### src/rtl/seg_pkg.sv
`default_nettype none
// ============================================================================
// Module      : seg_pkg
// Description : Shared types, glyph table and leading-zero mask helper for the
//               seven-segment scan driver.
// Revision    : 1.0 - initial release
// ============================================================================
package seg_pkg;

    typedef enum logic [1:0] {
        IDLE  = 2'd0,
        BLANK = 2'd1,
        SHOW  = 2'd2
    } seg_state_e;

    localparam logic [1:0] c_st_idle  = IDLE;
    localparam logic [1:0] c_st_blank = BLANK;
    localparam logic [1:0] c_st_show  = SHOW;

    // Active-high glyphs, bit 0 = segment a; entry 15 listed first.
    localparam logic [15:0][6:0] c_seg_table = {
        7'h71, 7'h79, 7'h5E, 7'h39, 7'h7C, 7'h77, 7'h6F, 7'h7F,
        7'h07, 7'h7D, 7'h6D, 7'h66, 7'h4F, 7'h5B, 7'h06, 7'h3F
    };

    // Bit i set means digit i is a leading zero and must be blanked.
    function automatic logic [7:0] lzb_mask(input logic [31:0] data,
                                            input logic        en);
        logic [7:0] mask;
        logic       lead;
        mask = 8'h00;
        lead = en;
        for (int i = 7; i >= 1; i--) begin
            if (data[4*i +: 4] != 4'h0) begin
                lead = 1'b0;
            end
            mask[i] = lead;
        end
        return mask;
    endfunction

endpackage
`default_nettype wire

### src/rtl/seg_hex_decode.sv
`default_nettype none
// ============================================================================
// Module      : seg_hex_decode
// Description : Nibble to active-high seven-segment pattern, with blank force.
// Revision    : 1.0 - initial release
// ============================================================================
module seg_hex_decode
    import seg_pkg::*;
(
    input  logic [3:0] nibble,
    input  logic       blank,
    output logic [6:0] seg
);

    assign seg = blank ? 7'h00 : c_seg_table[nibble];

endmodule
`default_nettype wire

### src/rtl/segment_scan_driver.sv
`default_nettype none
// ============================================================================
// Module      : segment_scan_driver
// Description : Double-buffered 8-digit multiplexed seven-segment scan driver
//               with per-slot blanking gap and leading-zero blanking.
// Revision    : 1.0 - initial release
// ============================================================================
module segment_scan_driver
    import seg_pkg::*;
#(
    parameter int CLK_DIV    = 1000,
    parameter int BLANK_CYC  = 16,
    parameter int ACTIVE_LOW = 1
) (
    input  logic        clk,
    input  logic        rstb,
    input  logic        load_valid,
    output logic        load_ready,
    input  logic [31:0] load_data,
    input  logic        lzb_en,
    output logic [7:0]  dig_sel,
    output logic [6:0]  seg_out,
    output logic        frame_done
);

    localparam int unsigned            c_cnt_w      = $clog2(CLK_DIV);
    localparam logic [c_cnt_w-1:0]     c_cnt_last   = (c_cnt_w)'(CLK_DIV - 1);
    localparam logic [c_cnt_w-1:0]     c_blank_last = (c_cnt_w)'(BLANK_CYC - 1);
    localparam logic                   c_pol        = (ACTIVE_LOW != 0);

    logic [1:0]         r_state;
    logic [2:0]         r_idx;
    logic [c_cnt_w-1:0] r_cnt;

    logic [31:0]        r_pend_data;
    logic               r_pend_lzb;
    logic               r_pend_full;
    logic [31:0]        r_shadow;
    logic [7:0]         r_mask;

    logic [7:0]         r_dig_sel;
    logic [6:0]         r_seg;
    logic               r_frame_done;

    logic               w_accept;
    logic               w_slot_end;
    logic               w_boundary;
    logic [3:0]         w_nibble;
    logic               w_blank;
    logic [6:0]         w_seg_raw;
    logic [7:0]         w_dig_next;
    logic [6:0]         w_seg_next;

    assign w_accept   = load_valid & ~r_pend_full;
    assign w_slot_end = (r_state == c_st_show) && (r_cnt == c_cnt_last);
    assign w_boundary = w_slot_end && (r_idx == 3'd7);

    assign w_nibble   = r_shadow[{r_idx, 2'b00} +: 4];
    assign w_blank    = r_mask[r_idx];

    seg_hex_decode u_decode (
        .nibble (w_nibble),
        .blank  (w_blank),
        .seg    (w_seg_raw)
    );

    // The slot counter runs across both phases; BLANK_CYC only marks the split.
    always_ff @(posedge clk or posedge rstb) begin
        if (rstb) begin
            r_state  <= c_st_idle;
            r_idx    <= 3'd0;
            r_cnt    <= '0;
            r_shadow <= 32'h0;
            r_mask   <= 8'h00;
        end else begin
            case (r_state)
                c_st_idle: begin
                    if (w_accept) begin
                        r_state  <= c_st_blank;
                        r_idx    <= 3'd0;
                        r_cnt    <= '0;
                        r_shadow <= load_data;
                        r_mask   <= lzb_mask(load_data, lzb_en);
                    end
                end
                c_st_blank: begin
                    r_cnt <= r_cnt + 1'b1;
                    if (r_cnt == c_blank_last) begin
                        r_state <= c_st_show;
                    end
                end
                c_st_show: begin
                    if (r_cnt == c_cnt_last) begin
                        r_cnt   <= '0;
                        r_idx   <= r_idx + 1'b1;
                        r_state <= c_st_blank;
                        if ((r_idx == 3'd7) && r_pend_full) begin
                            r_shadow <= r_pend_data;
                            r_mask   <= lzb_mask(r_pend_data, r_pend_lzb);
                        end
                    end else begin
                        r_cnt <= r_cnt + 1'b1;
                    end
                end
                default: begin
                    r_state <= c_st_idle;
                end
            endcase
        end
    end

    // Accept and a draining boundary are exclusive because accept needs pending empty.
    always_ff @(posedge clk or posedge rstb) begin
        if (rstb) begin
            r_pend_data <= 32'h0;
            r_pend_lzb  <= 1'b0;
            r_pend_full <= 1'b0;
        end else begin
            if (w_boundary && r_pend_full) begin
                r_pend_full <= 1'b0;
            end else if (w_accept && (r_state != c_st_idle)) begin
                r_pend_data <= load_data;
                r_pend_lzb  <= lzb_en;
                r_pend_full <= 1'b1;
            end
        end
    end

    assign w_dig_next = (r_state == c_st_show) ? (8'd1 << r_idx) : 8'h00;
    assign w_seg_next = (r_state == c_st_show) ? w_seg_raw : 7'h00;

    always_ff @(posedge clk or posedge rstb) begin
        if (rstb) begin
            r_dig_sel    <= {8{c_pol}};
            r_seg        <= {7{c_pol}};
            r_frame_done <= 1'b0;
        end else begin
            r_dig_sel    <= w_dig_next ^ {8{c_pol}};
            r_seg        <= w_seg_next ^ {7{c_pol}};
            r_frame_done <= w_boundary;
        end
    end

    assign load_ready = ~r_pend_full;
    assign dig_sel    = r_dig_sel;
    assign seg_out    = r_seg;
    assign frame_done = r_frame_done;

endmodule
`default_nettype wire

### config.mk
export PLATFORM = asap7
export DESIGN_NAME = segment_scan_driver
export DESIGN_NICKNAME = d
export VERILOG_FILES = /design/src/rtl/seg_pkg.sv /design/src/rtl/seg_hex_decode.sv /design/src/rtl/segment_scan_driver.sv
export SDC_FILE = /design/constraint.sdc
export NUM_CORES = 1
export LEC_CHECK = 0
export ABC_AREA = 1
export BUFFER_PORTS_ARGS = -buffer_cell BUFx2_ASAP7_75t_R
export CELL_PAD_IN_SITES_DETAIL_PLACEMENT = 0
export CELL_PAD_IN_SITES_GLOBAL_PLACEMENT = 1
export CORE_MARGIN = 1
export CORE_UTILIZATION = 45
export CORNER = TC
export DETAILED_ROUTE_END_ITERATION = 8
export GPL_TIMING_DRIVEN = 1
export PLACE_DENSITY = 0.88
export SLEW_MARGIN = 20
export SYNTH_ARGS = -nofsm -noshare
export SYNTH_HDL_FRONTEND = slang
export SYNTH_SLANG_ARGS = --single-unit
### constraint.sdc
# times in ps, capacitances in fF
create_clock -name clk -period 1285 [get_ports clk]
set_input_delay 64.25 -clock clk [delete_from_list [all_inputs] [get_ports clk]]
set_output_delay 64.25 -clock clk [all_outputs]
set_load 2 [all_outputs]
After elaboration in Yosys (flattened, before gate mapping) --
Memories as Yosys holds them, arrays and structs flattened. Cells that the tools add are included. Widths: inputs -> output; s select.
Storage, ports and cells: register bits 105, bits in read-only memories 112, bits of input ports 36, output and inout bits 17, word-level logic and storage cells 111, memories kept 1
Operators by class: $add $sub $neg 2, $lt $le $gt $ge 2, equality and inequality tests 9, shifts and indexed selects 2, mux-type cells 50, bitwise logic cells 5, reduce and logical (&&, ||, !) cells 29
Memories:
- (no name shown) | depth 16, width 7, rd ports 1, clocked after memory_dff 0, wr ports 0, RTL line seg_hex_decode.sv:15 | assign seg = blank ? 7'h00 : c_seg_table[nibble];
Operators with widths (number):
- $mux 32 | 3
- $pmux 32 s2 | 1
- $reduce_bool 4->1 | 14
- $mux 8 | 4
- $shiftx 32x6->4 | 1
- $pmux 10 s3 | 1
- $mux 1 | 27
- $mux 7 | 3
- $mux 10 | 2
- $pmux 8 s2 | 1
- $add 10x1->10 const B | 1
- $eq 10x10->1 const B | 1
- $eq 10x4->1 const B | 1
- $not 8->8 | 1
- $shl 1x3->8 const A | 1
- $not 7->7 | 1
- $mux 2 | 3
- $mux 3 | 2
- $pmux 2 s3 | 1
- $pmux 3 s2 | 1
- $reduce_and 3->1 | 2
- $reduce_bool 2->1 | 3
- $logic_and 1x1->1 | 5
- $lt 4x5->1 const B | 1
- other kinds (14) | 18

Depth between registers and ports, before layout --
Gate-level depths: netlist (run 1).
depth after elaboration 17, depth in mapped cells 12, depth with buffers taken out 10

Cells and area by module --
A second synthesis (run 1) with hierarchy kept.
Second synthesis, totals: cells, all modules 649, area, all modules 91.271 µm²
Modules (own cells, without submodules):
- segment_scan_driver | instances 1, cells each 613, area each 87.378 µm², sequential area each 39.424 µm²
- seg_hex_decode | instances 1, cells each 36, area each 3.893 µm², sequential area each 0.000 µm²

Worst setup path before layout (run 1) --
OpenSTA, ideal clock, no wires.
path type register -> register, start register r_state[0], end register r_shadow[6], library setup time 18.8 ps, arrival 285.1 ps, required time 1266.2 ps, setup slack 981.2 ps, cell stages (with the launch flop) 10, path buffers 2, clock period less this slack 303.8 ps, cells stage by stage DFFASRHQNx1 > NAND2x1 > AO21x2 > OAI21x1 > INVx4 > NAND3x2 > BUFx6f > BUFx12f > NAND2x1 > OA21x2
Between the ends: longest elaborated chain between the ends 3, elaborated cells between the ends (all ways) 8, classes of those cells eq/ne: 4; mux: 1; reduce/logical: 3
RTL lines:
- start, declared | RTL line segment_scan_driver.sv:31 | logic [1:0] r_state;
- start signal, assigned | RTL line segment_scan_driver.sv:70 | r_state <= c_st_idle;
- start signal, assigned | RTL line segment_scan_driver.sv:79 | r_state <= c_st_blank;
- start signal, assigned | RTL line segment_scan_driver.sv:89 | r_state <= c_st_show;
- $eq 2x2->1 / $logic_not 2->1 (equally long branches) | RTL line segment_scan_driver.sv:76 | case (r_state)
- $ne 2x1->1 (no source line), or another cell as far along
- $reduce_and 4->1 (no source line)
- end signal, assigned | RTL line segment_scan_driver.sv:82 | r_shadow <= load_data;
- end signal, assigned | RTL line segment_scan_driver.sv:98 | r_shadow <= r_pend_data;
- end, declared | RTL line segment_scan_driver.sv:38 | logic [31:0] r_shadow;
Parallel ways exist; a longest one is shown, timed or not. A chain may end at the register's enable or synchronous reset.

Worst setup path after layout (run 1) --
start register r_idx[0], end register r_mask[7]
Between the ends: longest elaborated chain between the ends 4
RTL lines:
- start, declared | RTL line segment_scan_driver.sv:32 | logic [2:0] r_idx;
- start signal, assigned | RTL line segment_scan_driver.sv:95 | r_idx <= r_idx + 1'b1;
- $eq 3x3->1 | RTL line segment_scan_driver.sv:97 | if ((r_idx == 3'd7) && r_pend_full) begin
- $logic_and 1x1->1 | RTL line segment_scan_driver.sv:97
- $ne 2x1->1 (no source line)
- $reduce_and 4->1 (no source line)
- end signal, assigned | RTL line segment_scan_driver.sv:83 | r_mask <= lzb_mask(load_data, lzb_en);
- end signal, assigned | RTL line segment_scan_driver.sv:99 | r_mask <= lzb_mask(r_pend_data, r_pend_lzb);
- end, declared | RTL line segment_scan_driver.sv:39 | logic [7:0] r_mask;
No other way between the ends.

==> results.md, run 1 <==
- Global-route wire length before repair: around 2600 um
- Main flop type after synthesis: DFFASRHQNx1
- Largest net degree at the start of global routing: 76
- Avg Cell Area, Syn: about 0.14 um^2
- Vias in the first global route: 5327
- Synth cell types: 37
- P per Cell Area: about 1900 mW/mm^2
- Worst Hold Class: input pin to flip-flop
- Setup bufs post-CTS: 0
- M3 routed WL: between 700 and 800 um
- CTS max path bufs: 2
- Post-synthesis sequential area ratio: 0.426
- Worst Setup Start Kind: flip-flop
- Comb power frac: 0.174
- ANT nets after route: 0
- # H-tree levels: 3
- Most frequent cells in the layout: NOR2x1 (111), DFFASRHQNx1 (104), TIEHIx1 (104), NAND2x1 (90), AO21x1 (76)
- Fmax: 2280 MHz
- Post-Route WL: ~1500 um
- Syn-to-layout area delta: 12.5%
- Reg power frac: 0.544
- Final setup TNS: 0 ps
- Synth Register Bits: between 100 and 150
- RD Place Congestion: approximately 0.55
- Die area: around 270 um^2
- Critical Path AT: approximately 490 ps
- M2 Wirelength: about 680 um
- Crit path kind: flip-flop to flip-flop
- RSZ-0062 raised after global routing: false
- Vias/cell: roughly 6.3
- Clock Latency Late Sink: around 70 ps
- Period utilisation layout: 0.342
- Syn Inst Count: between 600 and 700
- Via Count: between 5000 and 6000
- Synth area leader: DFFASRHQNx1
- Peak VDD IR: 0.563 mV
- CTS Buf Count: 9
- Leak pwr: 85.2 nW
- Worst Tran Pin Value: ~190 ps
- Crit end category: flip-flop
- Synth warnings: 1
- CTS Hold Bufs: 0
- Synth async-reset ratio: 1.00
- CTS tree: built
- Drt wl/cell: ~1.7 um
- Num ports: between 50 and 60
- Core area: 200 um^2
- Layout Cell Area excl Fill: 104 um^2
- Mapped Area: ~92 um^2
- Nets: roughly 860
- Layout cell share with drive strength beyond 1: 0.186
- Crit path max fanout: 37
- Net Sw Frac: 0.305
- Count of pins over their slew limit: 0
- Drc violations: 0
- Die height: approximately 16 um
- Status: complete, no violations
- Clk_skew: around 6 ps
- Hold_ws: approximately 14 ps
- Area share of the largest cell type after synthesis: 0.426
- Worst Path Required: ~1300 ps
- Buffers on Ports: 52
- 1st-iter DRT viols: 158
- # rows: 52
- Area post-placement: 100 um^2
- DR pass1 iterations: 3
- Top cells by area, synth: DFFASRHQNx1 (43%), NOR2x1 (11%), NAND2x1 (8.5%)
- Placed insts: 912
- Post-Layout Cell Count: 934
- Wire length on M4: between 100 and 150 um
- Final setup vio count: 0
- Final Hold Viols: 0
- Min cycle time layout: roughly 440 ps
- Width of the chip: about 16 um
- Clock share of power: 0.282
- Total GRT Usage: 0.0754
- Worst-path clk slew: 31 ps
- Clk sinks: between 100 and 150
- Max-cap violations: 0
- Gr ovfl total: 0
- Commonest non-fill, non-tap cell in the layout: NOR2x1
- # diodes: 0
- Dpl hpwl: roughly 1100 um
- Internal: 0.138 mW
- Clk Tree Root Cell: BUFx4
- CTS-repair resized insts: 0
- Normalized max-slew margin: 0.409
- Initial Util: 0.462
- NetSw: 0.0605 mW
==> worst max-delay path: stages, from the launching register on <==
cell	delay, ps
DFFASRHQNx1	59
BUFx3	65
NOR2x2	48
AND2x2	34
AO21x1	31
NAND3x2	21
BUFx3	27
BUFx16f	26
BUFx16f	35
OA21x2	30
==> worst paths after layout <==
path | startpoint | to | slack [ps] | cells past startpoint
max in group asynchronous | rstb | r_shadow[28]$_DFFE_PP0P_ | 1120 | 5
min reg2reg | r_shadow[17]$_DFFE_PP0P_ | r_shadow[17]$_DFFE_PP0P_ | 66 | 1
min in group asynchronous | rstb | r_shadow[23]$_DFFE_PP0P_ | 20 | 2
max | r_idx[0]$_DFFE_PP0P_ | r_mask[7]$_DFFE_PP0P_ | 846 | 9
min | lzb_en | r_pend_lzb$_DFFE_PP0P_ | 14 | 2
max reg2reg | r_idx[0]$_DFFE_PP0P_ | r_mask[7]$_DFFE_PP0P_ | 846 | 9
==> metal layers <==
layer | vias up | global-route usage | part of all wire
M7 | - | 0 | 0
M4 | 40 | 0.0207 | 0.070
M5 | 0 | 0.0212 | 0.024
M1 | 2373 | - | -
M3 | 230 | 0.139 | 0.47
M2 | 3283 | 0.190 | 0.44
M6 | 0 | 0 | 0
==> cells in the mapped netlist (all sizes together), types with 4 or more instances <==
cell       count
AO21          77
OA21          37
NOR3           5
OAI21         35
AND3          16
NAND3          4
BUF           34
OR3           10
DFFASRHQN    104
NAND2         93
AND2          11
OA211          4
NOR2         118
INV           79
AOI21         39
==> power by group through the flow <==
stage / combinational (mW) / clock [mW] / sequential, mW
2_1_floorplan: 0.0290 / 0 / 0.110
3_3_place_gp: 0.0335 / 0 / 0.111
3_5_place_dp: 0.0338 / 0 / 0.111
4_1_cts: 0.0341 / 0.0569 / 0.108
5_1_grt: 0.0369 / 0.0597 / 0.109
6_report: 0.0346 / 0.0560 / 0.108
==> cell type report <==
class | instances | area (um^2)
Fill cell | 1076 | 96.2
Multi-Input combinational cell | 464 | 45.3
Sequential cell | 104 | 39.4
Timing Repair Buffer | 63 | 5.86
Tie cell | 104 | 4.55
Inverter | 79 | 3.69
Tap cell | 104 | 3.03
Clock buffer | 14 | 1.65
Clock inverter | 2 | 0.423
==> state kept, by name, indices dropped and copies added, names as in the netlist <==
| register | count |
|---|---|
| r_pend_data | 32 |
| r_shadow | 32 |
| r_cnt | 10 |
| dig_sel | 8 |
| r_mask | 7 |
| seg_out | 7 |
| r_idx | 3 |
| r_state | 2 |
| frame_done | 1 |
| r_pend_full | 1 |
| r_pend_lzb | 1 |
==> logic make-up after synthesis <==
kind of cell	count (synthesis)	share of synthesized area
flops	104	0.426
other cells	1	0.000473
simple gates	267	0.270
compound gates	197	0.221
buf+inv	113	0.0825
==> per-stage QoR <==
step	worst slack [ps]	utilization	power, mW
after global placement	796	0.501	0.144
after CTS	788	0.512	0.199
after detailed placement	793	0.501	0.145
after global routing	838	0.519	0.206
after floorplan	800	-	0.139
final	846	0.519	0.199
No activity file was read; power rests on OpenSTA's default activity.
==> run 2, diff against run 1 <==
Clock period 1285 ps to 410 ps, I/O delays scaled along.
==> results.md, run 2 (synthesis results as in run 1) <==
- Worst Setup Start Kind: flip-flop
- # diodes: 0
- # rows: between 50 and 60
- Clock share of power: 0.258
- Normalized max-slew margin: 0.265
- Nets: between 900 and 1000
- Num ports: between 50 and 60
- NetSw: about 0.20 mW
- Most frequent cells in the layout: BUFx2 (132), NOR2x1 (111), DFFASRHQNx1 (104), TIEHIx1 (104), NAND2x1 (90)
- Area post-placement: just over 100 um^2
- Commonest non-fill, non-tap cell in the layout: BUFx2
- Worst Hold Class: input pin to flip-flop
- Final Hold Viols: 0
- Count of pins over their slew limit: 0
- Clk Tree Root Cell: BUFx4
- Clock Latency Late Sink: roughly 70 ps
- RD Place Congestion: around 0.56
- Max-cap violations: 0
- Clk sinks: between 100 and 150
- Syn-to-layout area delta: 17.4%
- 1st-iter DRT viols: 146
- Global-route wire length before repair: 2780 um
- ANT nets after route: 0
- Peak VDD IR: ~1.7 mV
- Layout Cell Area excl Fill: 109 um^2
- Die area: ~270 um^2
- Drc violations: 0
- Fmax: ~2700 MHz
- Min cycle time layout: 365 ps
- Worst-path clk slew: 35 ps
- Largest net degree at the start of global routing: 90
- Vias/cell: a little over 6
- Status: complete, no violations
- Initial Util: 0.462
- Die height: 16.3 um
- Worst Tran Pin Value: roughly 240 ps
- FILL cells: about 1100
- Crit path max fanout: 17
- Drt wl/cell: about 1.6 um
- Buffers on Ports: between 50 and 60
- Crit path cell chain: INVx1 -> NAND2x1 -> INVx1 -> AOI21x1 -> NAND3x2 -> BUFx3 -> OA21x2
- Crit end category: flip-flop
- Final setup TNS: 0 ps
- Gr ovfl total: 0
- Most used cell, CP: INVx1
- Dpl hpwl: between 1000 and 1500 um
- Setup bufs post-CTS: 0
- Core area: ~200 um^2
- Bufs and invs on worst path: 3
- Biggest regs: r_pend_data: 32 flops, r_shadow: 32 flops, r_cnt: 10 flops
- CTS max path bufs: 2
- Comb power frac: 0.195
- P per Cell Area: between 5000 and 6000 mW/mm^2
- DR pass1 iterations: 3
- Crit-path slowest cell: DFFASRHQNx1
- Crit path max-delay family: buffers and inverters
- Total GRT Usage: 0.0792
- Clk_skew: 6.56 ps
- Leak pwr: 88.2 nW
- Crit path kind: flip-flop to flip-flop
- CTS tree: built
- Critical Path AT: 415 ps
- Reg power frac: 0.547
- Vias in the first global route: between 5000 and 6000
- # H-tree levels: 3
- Width of the chip: between 15 and 20 um
- Period utilisation layout: 0.889
- Final setup vio count: 0
- RSZ-0062 raised after global routing: false
- Post-Route WL: ~1700 um
- Worst Path Required: approximately 460 ps
- Max incr delay on CP: 75 ps
- Internal: between 0.4 and 0.5 mW
- CTS Buf Count: 9
- Via Count: 6300
- Net Sw Frac: 0.322
- Layout cell share with drive strength beyond 1: 0.256
## run 2: final cells by class
cell class	count	area, um^2	share of cell area
inverters	79	3.69	0.0340
clock buffers	10	1.09	0.0101
tie cells	104	4.55	0.0419
flip-flops and latches	104	39.4	0.363
multi-input cells	464	45.3	0.418
clock inverters	5	0.496	0.00457
repair buffers	143	10.9	0.100
well taps	104	3.03	0.0279
## run 2: routing by layer
metal	up-vias	GRT usage	routed length, um
M4	34	0.0181	124
M6	0	0	0
M2	3467	0.202	700
M5	0	0.0215	39
M1	2532	-	-
M3	267	0.148	799
M7	-	0	0
## run 2: final timing paths
kind                                          startpoint                  endpoint  slack (ps)  depth (start not counted)
worst max-delay path              r_state[1]$_DFFE_PP0P_  r_shadow[24]$_DFFE_PP0P_          45                          7
worst min-delay path                        load_data[7]   r_shadow[7]$_DFFE_PP0P_           4                          4
worst max register to register    r_state[1]$_DFFE_PP0P_  r_shadow[24]$_DFFE_PP0P_          45                          7
worst min register to register  r_shadow[17]$_DFFE_PP0P_  r_shadow[17]$_DFFE_PP0P_          64                          1
max in group asynchronous                           rstb  r_shadow[25]$_DFFE_PP0P_         317                          5
min in group asynchronous                           rstb      frame_done$_DFF_PP0_           4                          5
## run 2: what timing repair did
| item | 4_1_cts | 5_1_grt |
|---|---|---|
| endpoints found under the hold margin | 81 | 10 |
| resized for setup | 0 | 0 |
| hold buffers | 70 | 10 |
## run 2: worst reg2reg max path: stages (launching register included)
cell	delay, ps
DFFASRHQNx1	75
INVx1	28
NAND2x1	28
INVx1	39
AOI21x1	37
NAND3x2	48
BUFx3	52
OA21x2	38
## run 2: per-stage QoR
stage                     hold WS [ps]  std cells  total power, mW  setup slack (ps)  utilization
final                             4.40       1013            0.619              45.3        0.542
after global placement            45.9        918            0.453              58.3        0.505
after detailed placement          45.8        918            0.454              57.5        0.505
after global routing              1.07       1013            0.639              33.6        0.542
after floorplan                   28.4        785            0.434               106            -
after CTS                        0.610       1003            0.619              49.9        0.538
## run 2: power by group through the flow
stage	logic (mW)	clock network (mW)	registers, mW
2_1_floorplan	0.0907	0	0.344
3_3_place_gp	0.106	0	0.347
3_5_place_dp	0.107	0	0.347
4_1_cts	0.118	0.162	0.339
5_1_grt	0.127	0.170	0.341
6_report	0.121	0.160	0.339
==> run 3, diff against run 2 <==
Clock period 410 ps to 460 ps, I/O delays scaled along.
==> results.md, run 3 (synthesis results as in run 1) <==
- Crit path cell chain: INVx1 -> NAND2x1 -> INVx1 -> AOI21x1 -> NAND3x2 -> BUFx3 -> NAND2x1 -> OA21x2
- Initial Util: 0.462
- Count of pins over their slew limit: 0
- Crit path max-delay family: buffers and inverters
- Wire length on M4: around 120 um
- CTS Buf Count: 9
- Min cycle time layout: 382 ps
- Most frequent cells in the layout: BUFx2 (121), NOR2x1 (111), DFFASRHQNx1 (104), TIEHIx1 (104), NAND2x1 (90)
- CTS-repair resized insts: 0
- RD Place Congestion: 0.561
- Worst-path clk slew: approximately 30 ps
- Die height: about 16 um
- Crit-path slowest cell: DFFASRHQNx1
- Die area: around 270 um^2
- Via Count: 6240
- Width of the chip: 16.3 um
- Hold_ws: ~3.2 ps
- Worst Hold Class: input pin to flip-flop
- 1st-iter DRT viols: 193
- Clk Tree Root Cell: BUFx4
- Placed insts: ~900
- Fmax: approximately 2600 MHz
- Normalized max-slew margin: 0.342
- Final setup vio count: 0
- Dpl hpwl: 1170 um
- Crit path max fanout: 21
- Leak pwr: about 90 nW
- Syn-to-layout area delta: 17.0%
- Hold Startpoint: load_data[7]
- Max-cap violations: 0
- Gr ovfl total: 0
- ANT nets after route: 0
- Total GRT Usage: 0.0793
- Core area: between 200 and 250 um^2
- Worst Setup Start Kind: flip-flop
- CTS tree: built
- RSZ-0062 raised after global routing: false
- Worst Path Required: 512 ps
- Worst Tran Pin Value: about 210 ps
- CTS max path bufs: 2
- FILL cells: approximately 1100
- M2 Wirelength: around 700 um
- Clock Latency Late Sink: approximately 68 ps
- Pre-CTS setup slack: 88.8 ps
- Status: complete, no violations
- Fin util: 0.540
- Drc violations: 0
- Final setup margin: just under 80 ps
- Critical Path Source: r_state[1]$_DFFE_PP0P_
- Global-route wire length before repair: ~2800 um
- Drt wl/cell: about 1.6 um
- Layout cell share with drive strength beyond 1: 0.247
- Period utilisation layout: 0.831
- Post-Layout Cell Count: between 1000 and 1500
- Max incr delay on CP: 72 ps
- Final setup TNS: 0 ps
- DR pass1 iterations: 3
- Clk_skew: about 5.7 ps
- Setup bufs post-CTS: 0
- Nets: between 900 and 1000
- CTS Hold Bufs: between 60 and 70
- Bufs and invs on worst path: 3
- Crit path kind: flip-flop to flip-flop
- Vias in the first global route: 5844
- # diodes: 0
- # rows: 52
- Commonest non-fill, non-tap cell in the layout: BUFx2
- Largest net degree at the start of global routing: ~70
- Biggest regs: r_pend_data: 32 flops, r_shadow: 32 flops, r_cnt: 10 flops
- Critical Path AT: approximately 430 ps
- Final Hold Viols: 0
- P per Cell Area: ~5200 mW/mm^2
- Num ports: 53
- Crit end category: flip-flop
- M3 routed WL: about 800 um
- Clk sinks: 104
- Peak VDD IR: 1.64 mV
- # H-tree levels: 3
- Reg2reg start: r_state[1]$_DFFE_PP0P_
- Post-Route WL: approximately 1600 um
- Vias/cell: about 6.2
- Buffers on Ports: 52
## run 3: changes by cell type in the layout (fill, tap and decap cells not counted), sizes merged
cell	before	now
CKINVDC	0	1
BUF	153	144
INV	84	81
## run 3: layer usage
| metal | GRT usage | vias up | share of wire |
|---|---|---|---|
| M4 | 0.0224 | 28 | 0.071 |
| M6 | 0 | 0 | 0 |
| M7 | 0 | - | 0 |
| M3 | 0.151 | 231 | 0.49 |
| M1 | - | 2509 | - |
| M2 | 0.199 | 3472 | 0.42 |
| M5 | 0.0163 | 0 | 0.018 |
## run 3: worst paths after layout
check                      slack (ps)  cells after the start                       end
max                                78                      8   r_shadow[5]$_DFFE_PP0P_
min                                 3                      5     r_mask[1]$_DFFE_PP0P_
max reg2reg                        78                      8   r_shadow[5]$_DFFE_PP0P_
min reg2reg                        62                      1  r_shadow[17]$_DFFE_PP0P_
max in group asynchronous         309                      5  r_shadow[29]$_DFFE_PP0P_
min in group asynchronous           7                      4      r_cnt[1]$_DFFE_PP0P_
## run 3: stage by stage
step / instance area [um^2] / power [mW]
final: 108 / 0.564
after global routing: 108 / 0.583
after CTS: 108 / 0.566
after detailed placement: 101 / 0.405
after global placement: 101 / 0.404
after floorplan: 96.9 / 0.388
## run 3: tightest hold or removal path, cell delays in order
cell,delay (ps)
BUFx2,13
BUFx2,19
NOR2x1,12
NAND2x1,12
AOI21x1,10
## run 3: power by group
part	switching (mW)	leakage, nW	internal [mW]	total (mW)
sequential	0.0348	19.7	0.267	0.302
combinational	0.0488	65.6	0.0569	0.106
clock	0.0890	2.32	0.0678	0.157
total	0.173	87.6	0.392	0.564
## run 3: area by class of cell
type                            instances  area [um^2]  share of cell area
Timing Repair Buffer                  131         9.99              0.0924
Tie cell                              104         4.55              0.0421
Sequential cell                       104         39.4               0.365
Clock inverter                          3        0.467             0.00432
Multi-Input combinational cell        464         45.3               0.419
Tap cell                              104         3.03              0.0281
Clock buffer                           13         1.62              0.0150
Inverter                               79         3.69              0.0341
